### src/rtl/alu_regfile_sequencer_pkg.sv
// alu_regfile_sequencer_pkg: shared widths, opcode type and sequencer states
package alu_regfile_sequencer_pkg;
   localparam int REGFILE_WIDTH      = 16;
   localparam int REGFILE_ADDR_WIDTH = 4;
   localparam int ALU_OP_WIDTH       = 4;
   typedef logic [ALU_OP_WIDTH-1:0] aluop_t;
   typedef enum logic [1:0] {IDLE, READ, EXEC, WB} seq_state_t;
endpackage

### src/rtl/alu_regfile_sequencer_if.sv
// alu_regfile_sequencer_if: command, host-load, register-file and ALU signals around the sequencer
interface alu_regfile_sequencer_if
   import alu_regfile_sequencer_pkg::*;
#(
   parameter int DATA_W = REGFILE_WIDTH,
   parameter int ADDR_W = REGFILE_ADDR_WIDTH,
   parameter int OP_W   = ALU_OP_WIDTH
);
   logic              Cmd_valid, Cmd_ready;
   logic [OP_W-1:0]   Cmd_op;
   logic [ADDR_W-1:0] Cmd_dst, Cmd_src1, Cmd_src2;
   logic              Load_valid, Load_ready;
   logic [ADDR_W-1:0] Load_addr;
   logic [DATA_W-1:0] Load_data;
   logic [ADDR_W-1:0] Read_Addr_1, Read_Addr_2, Write_Addr;
   logic [DATA_W-1:0] Rf_Data_1, Rf_Data_2, Data_In;
   logic              Write_enable;
   logic [DATA_W-1:0] Alu_A, Alu_B, Alu_result;
   logic [OP_W-1:0]   Alu_op;
   logic              Alu_start, Alu_done, Done, Err;
   modport slave (
      input  Cmd_valid, Cmd_op, Cmd_dst, Cmd_src1, Cmd_src2,
      input  Load_valid, Load_addr, Load_data,
      input  Rf_Data_1, Rf_Data_2, Alu_done, Alu_result,
      output Cmd_ready, Load_ready, Read_Addr_1, Read_Addr_2, Write_Addr, Data_In, Write_enable,
      output Alu_A, Alu_B, Alu_op, Alu_start, Done, Err
   );
   modport master (
      output Cmd_valid, Cmd_op, Cmd_dst, Cmd_src1, Cmd_src2,
      output Load_valid, Load_addr, Load_data,
      output Rf_Data_1, Rf_Data_2, Alu_done, Alu_result,
      input  Cmd_ready, Load_ready, Read_Addr_1, Read_Addr_2, Write_Addr, Data_In, Write_enable,
      input  Alu_A, Alu_B, Alu_op, Alu_start, Done, Err
   );
endinterface

### src/rtl/alu_wdog_timer.sv
// alu_wdog_timer: counts EXEC cycles since Alu_start and flags the last allowed one
module alu_wdog_timer #(
   parameter int LIMIT = 16
) (
   input  logic Clock,
   input  logic Reset_n,
   input  logic clr_i,
   input  logic en_i,
   output logic exp_o
);
   localparam int W = $clog2(LIMIT + 1);
   logic [W-1:0] cnt_q, cnt_d;
   // the launch cycle itself counts as the first EXEC cycle, so a clear loads 1
   always_comb cnt_d = clr_i ? W'(1) : en_i ? cnt_q + W'(1) : cnt_q;
   // cycle counter register
   always_ff @(posedge Clock or negedge Reset_n)
      if (!Reset_n) cnt_q <= '0;
      else cnt_q <= cnt_d;
   assign exp_o = en_i && !clr_i && cnt_q == W'(LIMIT - 1);
endmodule

### src/rtl/alu_regfile_sequencer.sv
// alu_regfile_sequencer: runs dst <= src1 OP src2 through the register file and a multi-cycle ALU, sharing the write port with host loads
module alu_regfile_sequencer
   import alu_regfile_sequencer_pkg::*;
#(
   parameter int DATA_W         = REGFILE_WIDTH,
   parameter int ADDR_W         = REGFILE_ADDR_WIDTH,
   parameter int OP_W           = ALU_OP_WIDTH,
   parameter int TIMEOUT_CYCLES = 16,
   parameter bit ZERO_REG_WP    = 1'b0
) (
   input logic Clock,
   input logic Reset_n,
   alu_regfile_sequencer_if.slave bus
);
   seq_state_t        state_q;
   logic [OP_W-1:0]   op_q, alu_op_q;
   logic [ADDR_W-1:0] dst_q, ra1_q, ra2_q, wa_d;
   logic [DATA_W-1:0] a_q, b_q, res_q;
   logic              start_q, done_q, wb_d, hit_d, tmo, wr_d;
   alu_wdog_timer #(.LIMIT(TIMEOUT_CYCLES)) u_wdog (
      .Clock   (Clock),
      .Reset_n (Reset_n),
      .clr_i   (start_q),
      .en_i    (state_q == EXEC),
      .exp_o   (tmo)
   );
   // writeback owns the write port; otherwise an accepted host load drives it
   always_comb begin
      wb_d  = state_q == WB;
      hit_d = state_q == EXEC && !start_q && bus.Alu_done;
      wa_d  = wb_d ? dst_q : bus.Load_addr;
      wr_d  = wb_d || (bus.Load_valid && bus.Load_ready);
   end
   // instruction sequencer: IDLE -> READ -> EXEC -> WB -> IDLE, timeout drops back to IDLE
   always_ff @(posedge Clock or negedge Reset_n)
      if (!Reset_n) begin
         state_q  <= IDLE;
         op_q     <= '0;
         alu_op_q <= '0;
         dst_q    <= '0;
         ra1_q    <= '0;
         ra2_q    <= '0;
         a_q      <= '0;
         b_q      <= '0;
         res_q    <= '0;
         start_q  <= 1'b0;
         done_q   <= 1'b0;
      end else begin
         start_q <= 1'b0;
         done_q  <= 1'b0;
         case (state_q)
            IDLE: if (bus.Cmd_valid) begin
               op_q    <= bus.Cmd_op;
               dst_q   <= bus.Cmd_dst;
               ra1_q   <= bus.Cmd_src1;
               ra2_q   <= bus.Cmd_src2;
               state_q <= READ;
            end
            READ: begin
               a_q      <= bus.Rf_Data_1;
               b_q      <= bus.Rf_Data_2;
               alu_op_q <= op_q;
               start_q  <= 1'b1;
               state_q  <= EXEC;
            end
            EXEC: if (hit_d) begin
               res_q   <= bus.Alu_result;
               done_q  <= 1'b1;
               state_q <= WB;
            end else if (tmo) state_q <= IDLE;
            WB: state_q <= IDLE;
            default: state_q <= IDLE;
         endcase
      end
   assign bus.Cmd_ready    = Reset_n && state_q == IDLE;
   assign bus.Load_ready   = Reset_n && !wb_d;
   assign bus.Read_Addr_1  = ra1_q;
   assign bus.Read_Addr_2  = ra2_q;
   assign bus.Write_Addr   = wa_d;
   assign bus.Data_In      = wb_d ? res_q : bus.Load_data;
   assign bus.Write_enable = wr_d && !(ZERO_REG_WP && wa_d == '0);
   assign bus.Alu_A        = a_q;
   assign bus.Alu_B        = b_q;
   assign bus.Alu_op       = alu_op_q;
   assign bus.Alu_start    = start_q;
   assign bus.Done         = done_q;
   assign bus.Err          = state_q == EXEC && tmo && !hit_d;
endmodule

### src/flat_wrapper.sv
// flat-port wrapper written by rule: the top's interface ports become plain ports
module alu_regfile_sequencer_flat import alu_regfile_sequencer_pkg::*;
#(
   parameter int DATA_W         = REGFILE_WIDTH,
   parameter int ADDR_W         = REGFILE_ADDR_WIDTH,
   parameter int OP_W           = ALU_OP_WIDTH,
   parameter int TIMEOUT_CYCLES = 16,
   parameter bit ZERO_REG_WP    = 1'b0
)
  (Clock, Reset_n, bus_Cmd_valid, bus_Cmd_op, bus_Cmd_dst, bus_Cmd_src1, bus_Cmd_src2, bus_Load_valid, bus_Load_addr, bus_Load_data, bus_Rf_Data_1, bus_Rf_Data_2, bus_Alu_done, bus_Alu_result, bus_Cmd_ready, bus_Load_ready, bus_Read_Addr_1, bus_Read_Addr_2, bus_Write_Addr, bus_Data_In, bus_Write_enable, bus_Alu_A, bus_Alu_B, bus_Alu_op, bus_Alu_start, bus_Done, bus_Err);
  alu_regfile_sequencer_if #(.DATA_W(DATA_W), .ADDR_W(ADDR_W), .OP_W(OP_W)) bus_i ();
  input logic Clock;
  input logic Reset_n;
  input wire logic [$bits(bus_i.Cmd_valid)-1:0] bus_Cmd_valid;
  input wire logic [$bits(bus_i.Cmd_op)-1:0] bus_Cmd_op;
  input wire logic [$bits(bus_i.Cmd_dst)-1:0] bus_Cmd_dst;
  input wire logic [$bits(bus_i.Cmd_src1)-1:0] bus_Cmd_src1;
  input wire logic [$bits(bus_i.Cmd_src2)-1:0] bus_Cmd_src2;
  input wire logic [$bits(bus_i.Load_valid)-1:0] bus_Load_valid;
  input wire logic [$bits(bus_i.Load_addr)-1:0] bus_Load_addr;
  input wire logic [$bits(bus_i.Load_data)-1:0] bus_Load_data;
  input wire logic [$bits(bus_i.Rf_Data_1)-1:0] bus_Rf_Data_1;
  input wire logic [$bits(bus_i.Rf_Data_2)-1:0] bus_Rf_Data_2;
  input wire logic [$bits(bus_i.Alu_done)-1:0] bus_Alu_done;
  input wire logic [$bits(bus_i.Alu_result)-1:0] bus_Alu_result;
  output wire logic [$bits(bus_i.Cmd_ready)-1:0] bus_Cmd_ready;
  output wire logic [$bits(bus_i.Load_ready)-1:0] bus_Load_ready;
  output wire logic [$bits(bus_i.Read_Addr_1)-1:0] bus_Read_Addr_1;
  output wire logic [$bits(bus_i.Read_Addr_2)-1:0] bus_Read_Addr_2;
  output wire logic [$bits(bus_i.Write_Addr)-1:0] bus_Write_Addr;
  output wire logic [$bits(bus_i.Data_In)-1:0] bus_Data_In;
  output wire logic [$bits(bus_i.Write_enable)-1:0] bus_Write_enable;
  output wire logic [$bits(bus_i.Alu_A)-1:0] bus_Alu_A;
  output wire logic [$bits(bus_i.Alu_B)-1:0] bus_Alu_B;
  output wire logic [$bits(bus_i.Alu_op)-1:0] bus_Alu_op;
  output wire logic [$bits(bus_i.Alu_start)-1:0] bus_Alu_start;
  output wire logic [$bits(bus_i.Done)-1:0] bus_Done;
  output wire logic [$bits(bus_i.Err)-1:0] bus_Err;
  assign bus_i.Cmd_valid = bus_Cmd_valid;
  assign bus_i.Cmd_op = bus_Cmd_op;
  assign bus_i.Cmd_dst = bus_Cmd_dst;
  assign bus_i.Cmd_src1 = bus_Cmd_src1;
  assign bus_i.Cmd_src2 = bus_Cmd_src2;
  assign bus_i.Load_valid = bus_Load_valid;
  assign bus_i.Load_addr = bus_Load_addr;
  assign bus_i.Load_data = bus_Load_data;
  assign bus_i.Rf_Data_1 = bus_Rf_Data_1;
  assign bus_i.Rf_Data_2 = bus_Rf_Data_2;
  assign bus_i.Alu_done = bus_Alu_done;
  assign bus_i.Alu_result = bus_Alu_result;
  assign bus_Cmd_ready = bus_i.Cmd_ready;
  assign bus_Load_ready = bus_i.Load_ready;
  assign bus_Read_Addr_1 = bus_i.Read_Addr_1;
  assign bus_Read_Addr_2 = bus_i.Read_Addr_2;
  assign bus_Write_Addr = bus_i.Write_Addr;
  assign bus_Data_In = bus_i.Data_In;
  assign bus_Write_enable = bus_i.Write_enable;
  assign bus_Alu_A = bus_i.Alu_A;
  assign bus_Alu_B = bus_i.Alu_B;
  assign bus_Alu_op = bus_i.Alu_op;
  assign bus_Alu_start = bus_i.Alu_start;
  assign bus_Done = bus_i.Done;
  assign bus_Err = bus_i.Err;
  alu_regfile_sequencer #(.DATA_W(DATA_W), .ADDR_W(ADDR_W), .OP_W(OP_W), .TIMEOUT_CYCLES(TIMEOUT_CYCLES), .ZERO_REG_WP(ZERO_REG_WP)) u_core (.Clock(Clock), .Reset_n(Reset_n), .bus(bus_i));
endmodule
### config.mk
export PLATFORM = asap7
export DESIGN_NAME = alu_regfile_sequencer_flat
export DESIGN_NICKNAME = d
export VERILOG_FILES = /design/src/rtl/alu_regfile_sequencer_pkg.sv /design/src/rtl/alu_regfile_sequencer_if.sv /design/src/rtl/alu_wdog_timer.sv /design/src/rtl/alu_regfile_sequencer.sv /design/src/flat_wrapper.sv
export SDC_FILE = /design/constraint.sdc
export NUM_CORES = 1
export LEC_CHECK = 0
export BUFFER_PORTS_ARGS = -buffer_cell BUFx2_ASAP7_75t_R
export CORE_UTILIZATION = 50
export CORNER = BC
export DETAILED_ROUTE_END_ITERATION = 10
export PLACE_DENSITY = 0.81
export SETUP_SLACK_MARGIN = 5.0
export SYNTH_ARGS = -nofsm -noshare
export SYNTH_HDL_FRONTEND = slang
export SYNTH_SLANG_ARGS = --single-unit
### constraint.sdc
# times in ps, capacitances in fF
create_clock -name Clock -period 444 [get_ports Clock]
set_input_delay 22.2 -clock Clock [delete_from_list [all_inputs] [get_ports Clock]]
set_output_delay 22.2 -clock Clock [all_outputs]
set_load 0.5 [all_outputs]
==> flow_summary_export.csv, run 1 <==
group,metric,value,unit
outcome,status,"complete, but fails checks",
outcome,violations,"negative hold slack",
sta,rsz0062_at_grt,"false",
place,dpl_cell_area,69.3,sq um
power_and_ir_drop,p_sw,453,uW
floorplan,initial_core_util,51.1,%
power_and_ir_drop,power,1.29,mW
clock_network,clock-sinks,77,
global_route,use_m3,20.6,%
cells_and_area,utilization,71.2,%
yosys,synth_area_per_cell,0.142,sq um
floorplan,io_pins,159,
power_and_ir_drop,power_frac_clock,14.8,%
critical_path,path_cells,"OR2x2 -> NOR2x1 -> AO21x1 -> BUFx2",
yosys,synth.ff_latch_count,77,
yosys,synth_seq_area_share,53.4,%
power_and_ir_drop,peakVddDrop,0.00617,V
cells_and_area,final_area,76.1,sq um
global_route,grt_pass1_wl,2010,um
sta,finalMaxSlewViolations,0,
power_and_ir_drop,seq_power_share,40.0,%
place,post-place-ws,147,ps
critical_path,worst-path-buf-inv,1,
route,drt-pass1-iter-count,4,
power_and_ir_drop,power_density,16900,mW/mm^2
power_and_ir_drop,p_sw_share,35.2,%
route,routed_wl,1270,um
clock_network,cts_tree,"done",
cells_and_area,final_common_cell,"BUFx2",
yosys,yosysUniqueCellTypes,30,
run,maxCapViolations,0,
clock_network,cts_buffer_depth,2,
route,wire_per_inst,1.69,um
global_route,busiest_layer,"M3",
cells_and_area,fillCellCount,552,
clock_network,cts_resized,0,
global_route,track_usage,10.1,%
critical_path,slowest_stage,"DFFASRHQNx1",
floorplan,core_area,107,sq um
sta,min_period,303,ps
critical_path,critPathArrivalTime,281,ps
sta,hold_slack,-0.105,ps
place,port_buffers,158,
cells_and_area,antenna_cells,0,
global_route,grt_pass1_vias,4529,
global_route,overflow,0,
sta,worstMarginPinSlew,198,ps
critical_path,crit_type,"reg2out",
critical_path,cp_top_family,"flip-flops",
cells_and_area,layout_common_cells,"BUFx2 (234), AO21x1 (77), DFFASRHQNx1 (77), TIEHIx1 (77), INVx1 (67)",
cells_and_area,areaGrowthSynthToFinish,39.3,%
place,place_congestion,0.534,
clock_network,post-cts-setup-buffers,0,
critical_path,critPathMaxFanout,41,
critical_path,critPathLaunchType,"flip-flop",
cells_and_area,final_nets,758,
sta,post-route-period-util,68.3,%
route,remaining_drc_errors,0,
sta,clock-skew-final,3.44,ps
sta,relSlewSlack,38.2,%
sta,finalHoldViolCount,1,
critical_path,worst_path_largest_cell_delay,96,ps
route,dr_total_vias,4523,
power_and_ir_drop,power.internal,834,uW
sta,finalSetupTns,0,ps
global_route,grt_util_m2,20.0,%
floorplan,dieWidth,12.5,um
yosys,syn-cell-area,54.6,sq um
yosys,async_reset_ff_share,100,%
yosys,netlist_instances,384,
floorplan,die_y,12.5,um
cells_and_area,drive_gt1_share,40.7,%
clock_network,ctsHoldBuffers,54,
worst_hold_path,hp-class,"in2async",
sta,setup_viol,0,
power_and_ir_drop,p_leak,33.4,nW
global_route,grt_max_degree,52,
critical_path,r2r_slack,141,ps
sta,max_freq,3.30,GHz
place,hpwl,898,um
route,viasPerCell,6.03,
route,ant_nets,0,
route,drt_iter0_drc,72,
clock_network,cts_root_buf,"BUFx2",
sta,fin_ws,141,ps
clock_network,h-tree-depth,3,
critical_path,cp.required,422,ps
yosys,synth_warnings,1,
power_and_ir_drop,combPwrFrac,45.1,%
yosys,synth_ff_type,"DFFASRHQNx1",
floorplan,rows,38,
floorplan,dieArea,155,sq um
clock_network,numCtsBuffers,9,
critical_path,end_kind,"output pin",
clock_network,clock_latency,46,ps
clock_network,clk_pin_slew,25,ps
global_route,use_m4,3.58,%
## metrics by stage
stage | instances | hold WS, ps
after global routing | 750 | 0.409
after CTS | 737 | 0.166
after global placement | 667 | 37.0
after floorplan | 460 | 5.30
final | 750 | -0.105
after detailed placement | 667 | 37.1
## routing by layer
layer / wire [um] / vias up
M5: 112 / 0
M3: 619 / 309
M2: 405 / 2351
M7: 0 / -
M4: 131 / 111
M6: 0 / 0
M1: - / 1752
## power by group through the flow
stage / sequential [mW] / clock, mW / combinational [mW]
finish: 0.515 / 0.191 / 0.581
global route: 0.522 / 0.200 / 0.614
CTS: 0.515 / 0.193 / 0.581
detailed placement: 0.523 / 0 / 0.568
global placement: 0.521 / 0 / 0.559
floorplan: 0.497 / 0 / 0.452
## kinds of logic (layout without fill, tap and decap cells)
kind of cell           after synthesis  count (layout)  share of synthesized area [%]
flip-flops                          77              77                           53.4
other                                1              77                         0.0801
AO/OA/AOI/OAI                       97              97                           16.9
AND/OR/NAND/NOR                    109             109                           19.0
buffers and inverters              100             314                           10.6
## worst paths after layout
kind,startpoint,endpoint,cells after the start
setup / recovery,u_core.state_q[0],bus_Data_In[4],4
hold reg to reg,u_core.bus.Alu_op[3],u_core.bus.Alu_op[3],1
setup reg to reg,u_core.state_q[0],u_core.bus.Alu_A[2],4
hold / removal,Reset_n,u_core.bus.Alu_op[3],1
min in group Clock,bus_Alu_result[13],u_core.res_q[13],3
max in group asynchronous,Reset_n,u_core.bus.Alu_A[2],2
## Yosys cell counts, types with 2 or more instances
master | count | area, sq um
DFFASRHQNx1 | 77 | 29.2
OR4x1 | 2 | 0.204
AND3x1 | 36 | 3.15
NOR2x1 | 30 | 2.62
AND5x1 | 17 | 1.98
AO21x1 | 77 | 6.74
INVx1 | 67 | 2.93
BUFx2 | 20 | 1.46
BUFx4f | 2 | 0.233
AO21x2 | 8 | 0.816
OR5x1 | 2 | 0.233
OA21x2 | 2 | 0.204
AOI21x1 | 4 | 0.467
OAI21x1 | 2 | 0.233
BUFx3 | 3 | 0.262
BUFx6f | 5 | 0.729
NAND2x1 | 3 | 0.262
AND2x2 | 11 | 0.962
INVx2 | 3 | 0.175
OR3x1 | 3 | 0.262
## worst register-to-register path, delay by kind of cell, from the launching register on
family                 cells  stage delay [ps]
buffers and inverters      2               49
flip-flops                 1               96
AND/OR/NAND/NOR            1              108
AO/OA/AOI/OAI              1               37
## area by class of cell
cell class / instances / area (sq um) / share of cell area, %
multi-input cells: 206 / 19.6 / 25.8
clock inverters: 1 / 0.0729 / 0.0958
clock buffers: 15 / 1.88 / 2.47
well taps: 76 / 2.22 / 2.91
repair buffers: 228 / 16.7 / 21.9
tie cells: 77 / 3.37 / 4.43
flip-flops and latches: 77 / 29.2 / 38.4
inverters: 70 / 3.11 / 4.08
## sequential cells by signal, summed over array words and instances (netlist names), 5 cells and up
| name | cells |
|---|---|
| u_core.u_wdog.cnt_q | 5 |
| u_core.bus.Alu_B | 16 |
| u_core.res_q | 16 |
| u_core.bus.Alu_A | 16 |
Note: power is estimated with default switching activity, not from simulation.
==> run 2, diff against run 1 <==
--- a/config.mk
+++ b/config.mk
@@ -6,10 +6,10 @@
 export NUM_CORES = 1
 export LEC_CHECK = 0
 export BUFFER_PORTS_ARGS = -buffer_cell BUFx2_ASAP7_75t_R
-export CORE_UTILIZATION = 50
+export CORE_UTILIZATION = 46
 export CORNER = BC
 export DETAILED_ROUTE_END_ITERATION = 10
-export PLACE_DENSITY = 0.81
+export PLACE_DENSITY = 0.78
 export SETUP_SLACK_MARGIN = 5.0
 export SYNTH_ARGS = -nofsm -noshare
 export SYNTH_HDL_FRONTEND = slang
==> constraint.sdc (replaced) <==
# times in ps, capacitances in fF
create_clock -name Clock -period 250 [get_ports Clock]
set_input_delay 12.5 -clock Clock [delete_from_list [all_inputs] [get_ports Clock]]
set_output_delay 12.5 -clock Clock [all_outputs]
set_load 0.5 [all_outputs]
==> flow_summary_export.csv, run 2 (synthesis results as in run 1) <==
group,metric,value,unit
floorplan,rows,40,
floorplan,core_area,117,sq um
critical_path,path_cells,"BUFx6f -> OR2x2 -> BUFx6f -> NOR2x1 -> AO21x1 -> BUFx2",
global_route,grt_pass1_wl,2180,um
power_and_ir_drop,seq_power_share,37.8,%
route,routed_wl,1380,um
critical_path,cpMostUsedCell,"BUFx6f",
critical_path,worst-path-buf-inv,3,
critical_path,critPathArrivalTime,223,ps
sta,finalHoldViolCount,0,
cells_and_area,final_nets,811,
clock_network,cts_root_buf,"BUFx4",
cells_and_area,antenna_cells,0,
cells_and_area,fillCellCount,602,
place,port_buffers,158,
sta,hold_slack,2.31,ps
floorplan,dieArea,166,sq um
power_and_ir_drop,combPwrFrac,46.6,%
critical_path,end_kind,"output pin",
floorplan,io_pins,159,
sta,min_period,235,ps
sta,relSlewSlack,67.7,%
sta,rsz0062_at_grt,"false",
sta,finalSetupTns,0,ps
global_route,track_usage,10.1,%
route,dr_total_vias,4860,
power_and_ir_drop,p_leak,36.5,nW
global_route,overflow,0,
outcome,status,"finished, final reports clean",
run,maxCapViolations,0,
critical_path,critPathLaunch,"u_core.state_q[0]",
route,wire_per_inst,1.71,um
power_and_ir_drop,p_sw,827,uW
clock_network,clock-sinks,77,
critical_path,worst_path_largest_cell_delay,56,ps
place,place_congestion,0.544,
power_and_ir_drop,power_frac_clock,15.5,%
sta,fin_ws,14.5,ps
sta,setup_viol,0,
critical_path,critPathLaunchType,"flip-flop",
route,drt_iter0_drc,125,
cells_and_area,areaGrowthSynthToFinish,47.4,%
cells_and_area,final_common_cell,"BUFx2",
clock_network,numCtsBuffers,9,
floorplan,initial_core_util,46.6,%
critical_path,r2r_slack,54,ps
critical_path,slowest_stage,"DFFASRHQNx1",
route,remaining_drc_errors,0,
cells_and_area,layout_common_cells,"BUFx2 (272), AO21x1 (77), DFFASRHQNx1 (77), TIEHIx1 (77), INVx1 (67)",
critical_path,r2r_start,"u_core.state_q[0]",
power_and_ir_drop,power.internal,1.54,mW
critical_path,crit_type,"reg2out",
clock_network,cts_tree,"done",
clock_network,clock_latency,46,ps
sta,post-route-period-util,94.2,%
critical_path,cp.required,238,ps
sta,worstMarginPinSlew,103,ps
critical_path,critPathMaxFanout,41,
global_route,grt_max_degree,44,
power_and_ir_drop,peakVddDrop,0.0113,V
sta,clock-skew-final,2.35,ps
critical_path,cp_top_family,"buffers and inverters",
clock_network,h-tree-depth,3,
cells_and_area,drive_gt1_share,45.0,%
power_and_ir_drop,p_sw_share,35.0,%
place,post-place-ws,50.2,ps
sta,finalMaxSlewViolations,0,
route,viasPerCell,6.02,
place,hpwl,939,um
global_route,grt_pass1_vias,4879,
clock_network,cts_buffer_depth,2,
clock_network,clk_pin_slew,17,ps
worst_hold_path,hp-class,"in2reg",
floorplan,dieWidth,12.9,um
route,ant_nets,0,
floorplan,die_y,12.9,um
sta,max_freq,4.25,GHz
worst_hold_path,worstHoldStart,"bus_Cmd_src1[2]",
power_and_ir_drop,power_density,29400,mW/mm^2
route,drt-pass1-iter-count,4,
-- run 2: power by group through the flow --
stage | logic, mW | clock network (mW) | registers [mW]
final | 1.10 | 0.368 | 0.895
after global routing | 1.16 | 0.383 | 0.907
after CTS | 1.09 | 0.371 | 0.898
after detailed placement | 1.05 | 0 | 0.910
after global placement | 1.03 | 0 | 0.907
after floorplan | 0.802 | 0 | 0.883
-- run 2: worst reg2reg max path: cells and delay by family, from the launching register on --
family	cells	stage delay [ps]
simple gates	1	35
buf+inv	2	70
flops	1	57
compound gates	1	22
-- run 2: layout make-up --
type | count | area [sq um] | area share, %
clock buffers | 15 | 2.04 | 2.53
clock inverters | 1 | 0.0875 | 0.109
inverters | 70 | 3.11 | 3.86
multi-input cells | 206 | 19.6 | 24.3
flip-flops and latches | 77 | 29.2 | 36.2
well taps | 80 | 2.33 | 2.90
tie cells | 77 | 3.37 | 4.18
repair buffers | 281 | 20.8 | 25.8
-- run 2: metal layers --
metal / global-route usage [%] / vias up / wire length, um
M5: 5.64 / 0 / 112
M3: 21.1 / 371 / 687
M6: 0 / 0 / 0
M1: - / 1858 / -
M4: 2.96 / 122 / 137
M7: 0 / - / 0
M2: 20.1 / 2509 / 441
-- run 2: worst paths after layout --
path,end,depth (start not counted)
max,bus_Data_In[15],6
min,u_core.bus.Read_Addr_1[2],4
max reg2reg,u_core.bus.Read_Addr_1[2],4
min reg2reg,u_core.bus.Alu_op[2],1
max in group asynchronous,u_core.bus.Alu_A[3],4
min in group asynchronous,u_core.u_wdog.cnt_q[0],4
-- run 2: timing repair --
item | in CTS | in global routing
setup endpoints to repair | 0 | 22
setup buffers | 0 | 1
hold buffers | 111 | 2
endpoints found under the hold margin | 74 | 2
gates resized for setup | 0 | 0
-- run 2: metrics by stage --
step | instance area (sq um) | power [mW] | cells | util (%)
detailed placement | 70.1 | 1.96 | 677 | 59.8
global placement | 70.1 | 1.94 | 677 | 59.8
finish | 80.5 | 2.37 | 807 | 68.7
global route | 80.5 | 2.45 | 807 | 68.7
floorplan | 58.0 | 1.69 | 460 | -
CTS | 80.3 | 2.36 | 804 | 68.5
==> run 3, diff against run 2 <==
--- a/config.mk
+++ b/config.mk
@@ -13,4 +13,6 @@
 export SETUP_SLACK_MARGIN = 5.0
 export SYNTH_ARGS = -nofsm -noshare
 export SYNTH_HDL_FRONTEND = slang
+export SYNTH_HIERARCHICAL = 1
+export SYNTH_MINIMUM_KEEP_SIZE = 0
 export SYNTH_SLANG_ARGS = --single-unit
==> flow_summary_export.csv, run 3 <==
group,metric,value,unit
power_and_ir_drop,peakVddDrop,0.0102,V
sta,rsz0062_at_grt,"false",
yosys,async_reset_ff_share,100,%
cells_and_area,antenna_cells,0,
critical_path,regToRegEndpoint,"u_core/bus.Alu_B[6]",
cells_and_area,utilization,72.1,%
clock_network,cts_buffer_depth,2,
cells_and_area,seqCellArea,29.2,sq um
critical_path,r2r_slack,46,ps
sta,setup_viol,0,
worst_hold_path,whs_path_depth,4,
sta,worstMarginPinSlew,138,ps
place,port_buffers,158,
route,ant_nets,0,
floorplan,die_y,12.8,um
sta,finalSetupTns,0,ps
yosys,yosys.area.top_type,"DFFASRHQNx1",
cells_and_area,areaGrowthSynthToFinish,51.3,%
clock_network,clock-sinks,77,
critical_path,critPathLaunch,"u_core/state_q[1]",
yosys,synth_warnings,34,
global_route,grt_pass1_vias,4774,
clock_network,cts_tree,"done",
cells_and_area,fillCellCount,540,
yosys,yosysMostFrequentCell,"DFFASRHQNx1",
clock_network,clock_latency,47,ps
critical_path,worst_path_largest_cell_delay,46,ps
yosys,synth.ff_latch_count,77,
clock_network,h-tree-depth,3,
place,hpwl,917,um
worst_hold_path,hp-class,"in2reg",
cells_and_area,final_nets,836,
route,drt_iter0_drc,148,
critical_path,end_kind,"output pin",
run,maxCapViolations,0,
route,viasPerCell,5.88,
critical_path,critPathLaunchType,"flip-flop",
sta,min_period,239,ps
clock_network,cts_root_buf,"BUFx4",
critical_path,cp.required,238,ps
clock_network,clk_pin_slew,18,ps
yosys,syn-cell-area,54.2,sq um
floorplan,dieWidth,12.8,um
yosys,yosys-top-cells-area,"DFFASRHQNx1 (54%), AO21x1 (9.9%), AND3x1 (6.3%), NOR2x1 (5.7%), INVx1 (5.4%)",
place,dp.cells,674,
yosys,yosysUniqueCellTypes,28,
power_and_ir_drop,power_density,29900,mW/mm^2
yosys,synth_area_per_cell,0.142,sq um
sta,finalMaxSlewViolations,0,
critical_path,slowest_stage,"DFFASRHQNx1",
sta,hold_slack,1.69,ps
floorplan,initial_core_util,47.6,%
critical_path,crit_type,"reg2out",
critical_path,critPathMaxFanout,4,
sta,fin_ws,11.1,ps
power_and_ir_drop,power,2.45,mW
floorplan,rows,39,
yosys,synthTopCellsByCount,"DFFASRHQNx1 (77), INVx1 (67), AO21x1 (61), AND3x1 (39), NOR2x1 (35)",
place,place_congestion,0.557,
sta,finalHoldViolCount,0,
cells_and_area,multi_input_area,19.4,sq um
power_and_ir_drop,p_leak,38.3,nW
yosys,yosys.area.top_type_share,53.9,%
place,dpl_cell_area,69.7,sq um
clock_network,numCtsBuffers,9,
cells_and_area,instances_no_fill,829,
yosys,synth_seq_area_share,53.9,%
critical_path,r2r_start,"u_core/state_q[0]",
route,routed_wl,1410,um
route,remaining_drc_errors,0,
cells_and_area,final_area,82.0,sq um
global_route,grt_pass1_wl,2190,um
global_route,grt_max_degree,58,
critical_path,critPathArrivalTime,226,ps
sta,relSlewSlack,56.9,%
yosys,netlist_instances,381,
critical_path,critPathCapture,"bus_Err",
yosys,synth_ff_type,"DFFASRHQNx1",
place,post-place-ws,50.0,ps
cells_and_area,drive_gt1_share,48.5,%
floorplan,core_area,114,sq um
route,dr_total_vias,4872,
sta,post-route-period-util,95.6,%
sta,clock-skew-final,2.80,ps
critical_path,r2r_cells,5,
route,drt-pass1-iter-count,3,
floorplan,dieArea,165,sq um
outcome,status,"finished, final reports clean",
critical_path,path_cells,"INVx1 -> AND2x4 -> INVx3 -> OR5x1 -> OR3x1 -> INVx2 -> AND3x1 -> BUFx2",
route,wire_per_inst,1.70,um
sta,max_freq,4.19,GHz
floorplan,io_pins,159,
cells_and_area,layout_common_cells,"BUFx2 (297), DFFASRHQNx1 (77), TIEHIx1 (77)",
global_route,track_usage,10.3,%
global_route,overflow,0,
cells_and_area,final_common_cell,"BUFx2",
run 3: cell count changes after synthesis, sizes merged, moves of 3 or more:
cell,change
BUF,-5
AND3,+3
AND4,+16
OR4,-3
NOR2,+4
AND2,-4
AND5,-17
NAND2,+3
run 3: worst max-delay path: cells and delay by family (launching register included):
kind                   cells  cell delay [ps]
DFF                        1               46
buffers and inverters      4               41
and+or+nand+nor            4               92
run 3: final cells by class:
| type | instances | area share, % |
|---|---|---|
| tie cells | 77 | 4.11 |
| well taps | 78 | 2.78 |
| clock inverters | 2 | 0.196 |
| clock buffers | 13 | 2.12 |
| inverters | 71 | 3.88 |
| repair buffers | 305 | 27.6 |
| multi-input cells | 206 | 23.7 |
| flip-flops and latches | 77 | 35.6 |
run 3: how the worst min path moves through the flow:
stage | start | end | slack (ps)
finish | bus_Cmd_dst[2] | u_core/dst_q[2] | 2
global placement | Reset_n | u_core/bus.Alu_A[14] | 24
floorplan | Reset_n | u_core/bus.Alu_A[0] | -4
detailed placement | Reset_n | u_core/bus.Alu_B[3] | 24
global route | bus_Cmd_valid | u_core/state_q[0] | 0.1
CTS | bus_Rf_Data_1[2] | u_core/bus.Alu_A[2] | 0.03
run 3: what timing repair did:
action	CTS	global route
setup buffers	0	1
setup endpoints to repair	21	21
hold buffers	136	3
pin swaps	1	2
resized for setup	2	5
endpoints found under the hold margin	85	3
run 3: layer usage:
layer	vias up	global-route usage [%]	routed length (um)
M1	1874	-	-
M2	2490	19.9	412
M3	373	22.1	722
M4	135	2.80	144
M5	0	6.04	131
M6	0	0	0
M7	-	0	0
run 3: power breakdown:
| part | switching (mW) | internal, mW | total [mW] |
|---|---|---|---|
| registers | 0.129 | 0.774 | 0.903 |
| clock network | 0.161 | 0.180 | 0.341 |
| logic | 0.572 | 0.633 | 1.21 |
run 3: kinds of logic after synthesis:
group	synth area share, %
AO/OA/AOI/OAI	16.1
XOR/XNOR	0.619
buffers and inverters	10.0
flip-flops	53.9
other	0.162
AND/OR/NAND/NOR	19.2
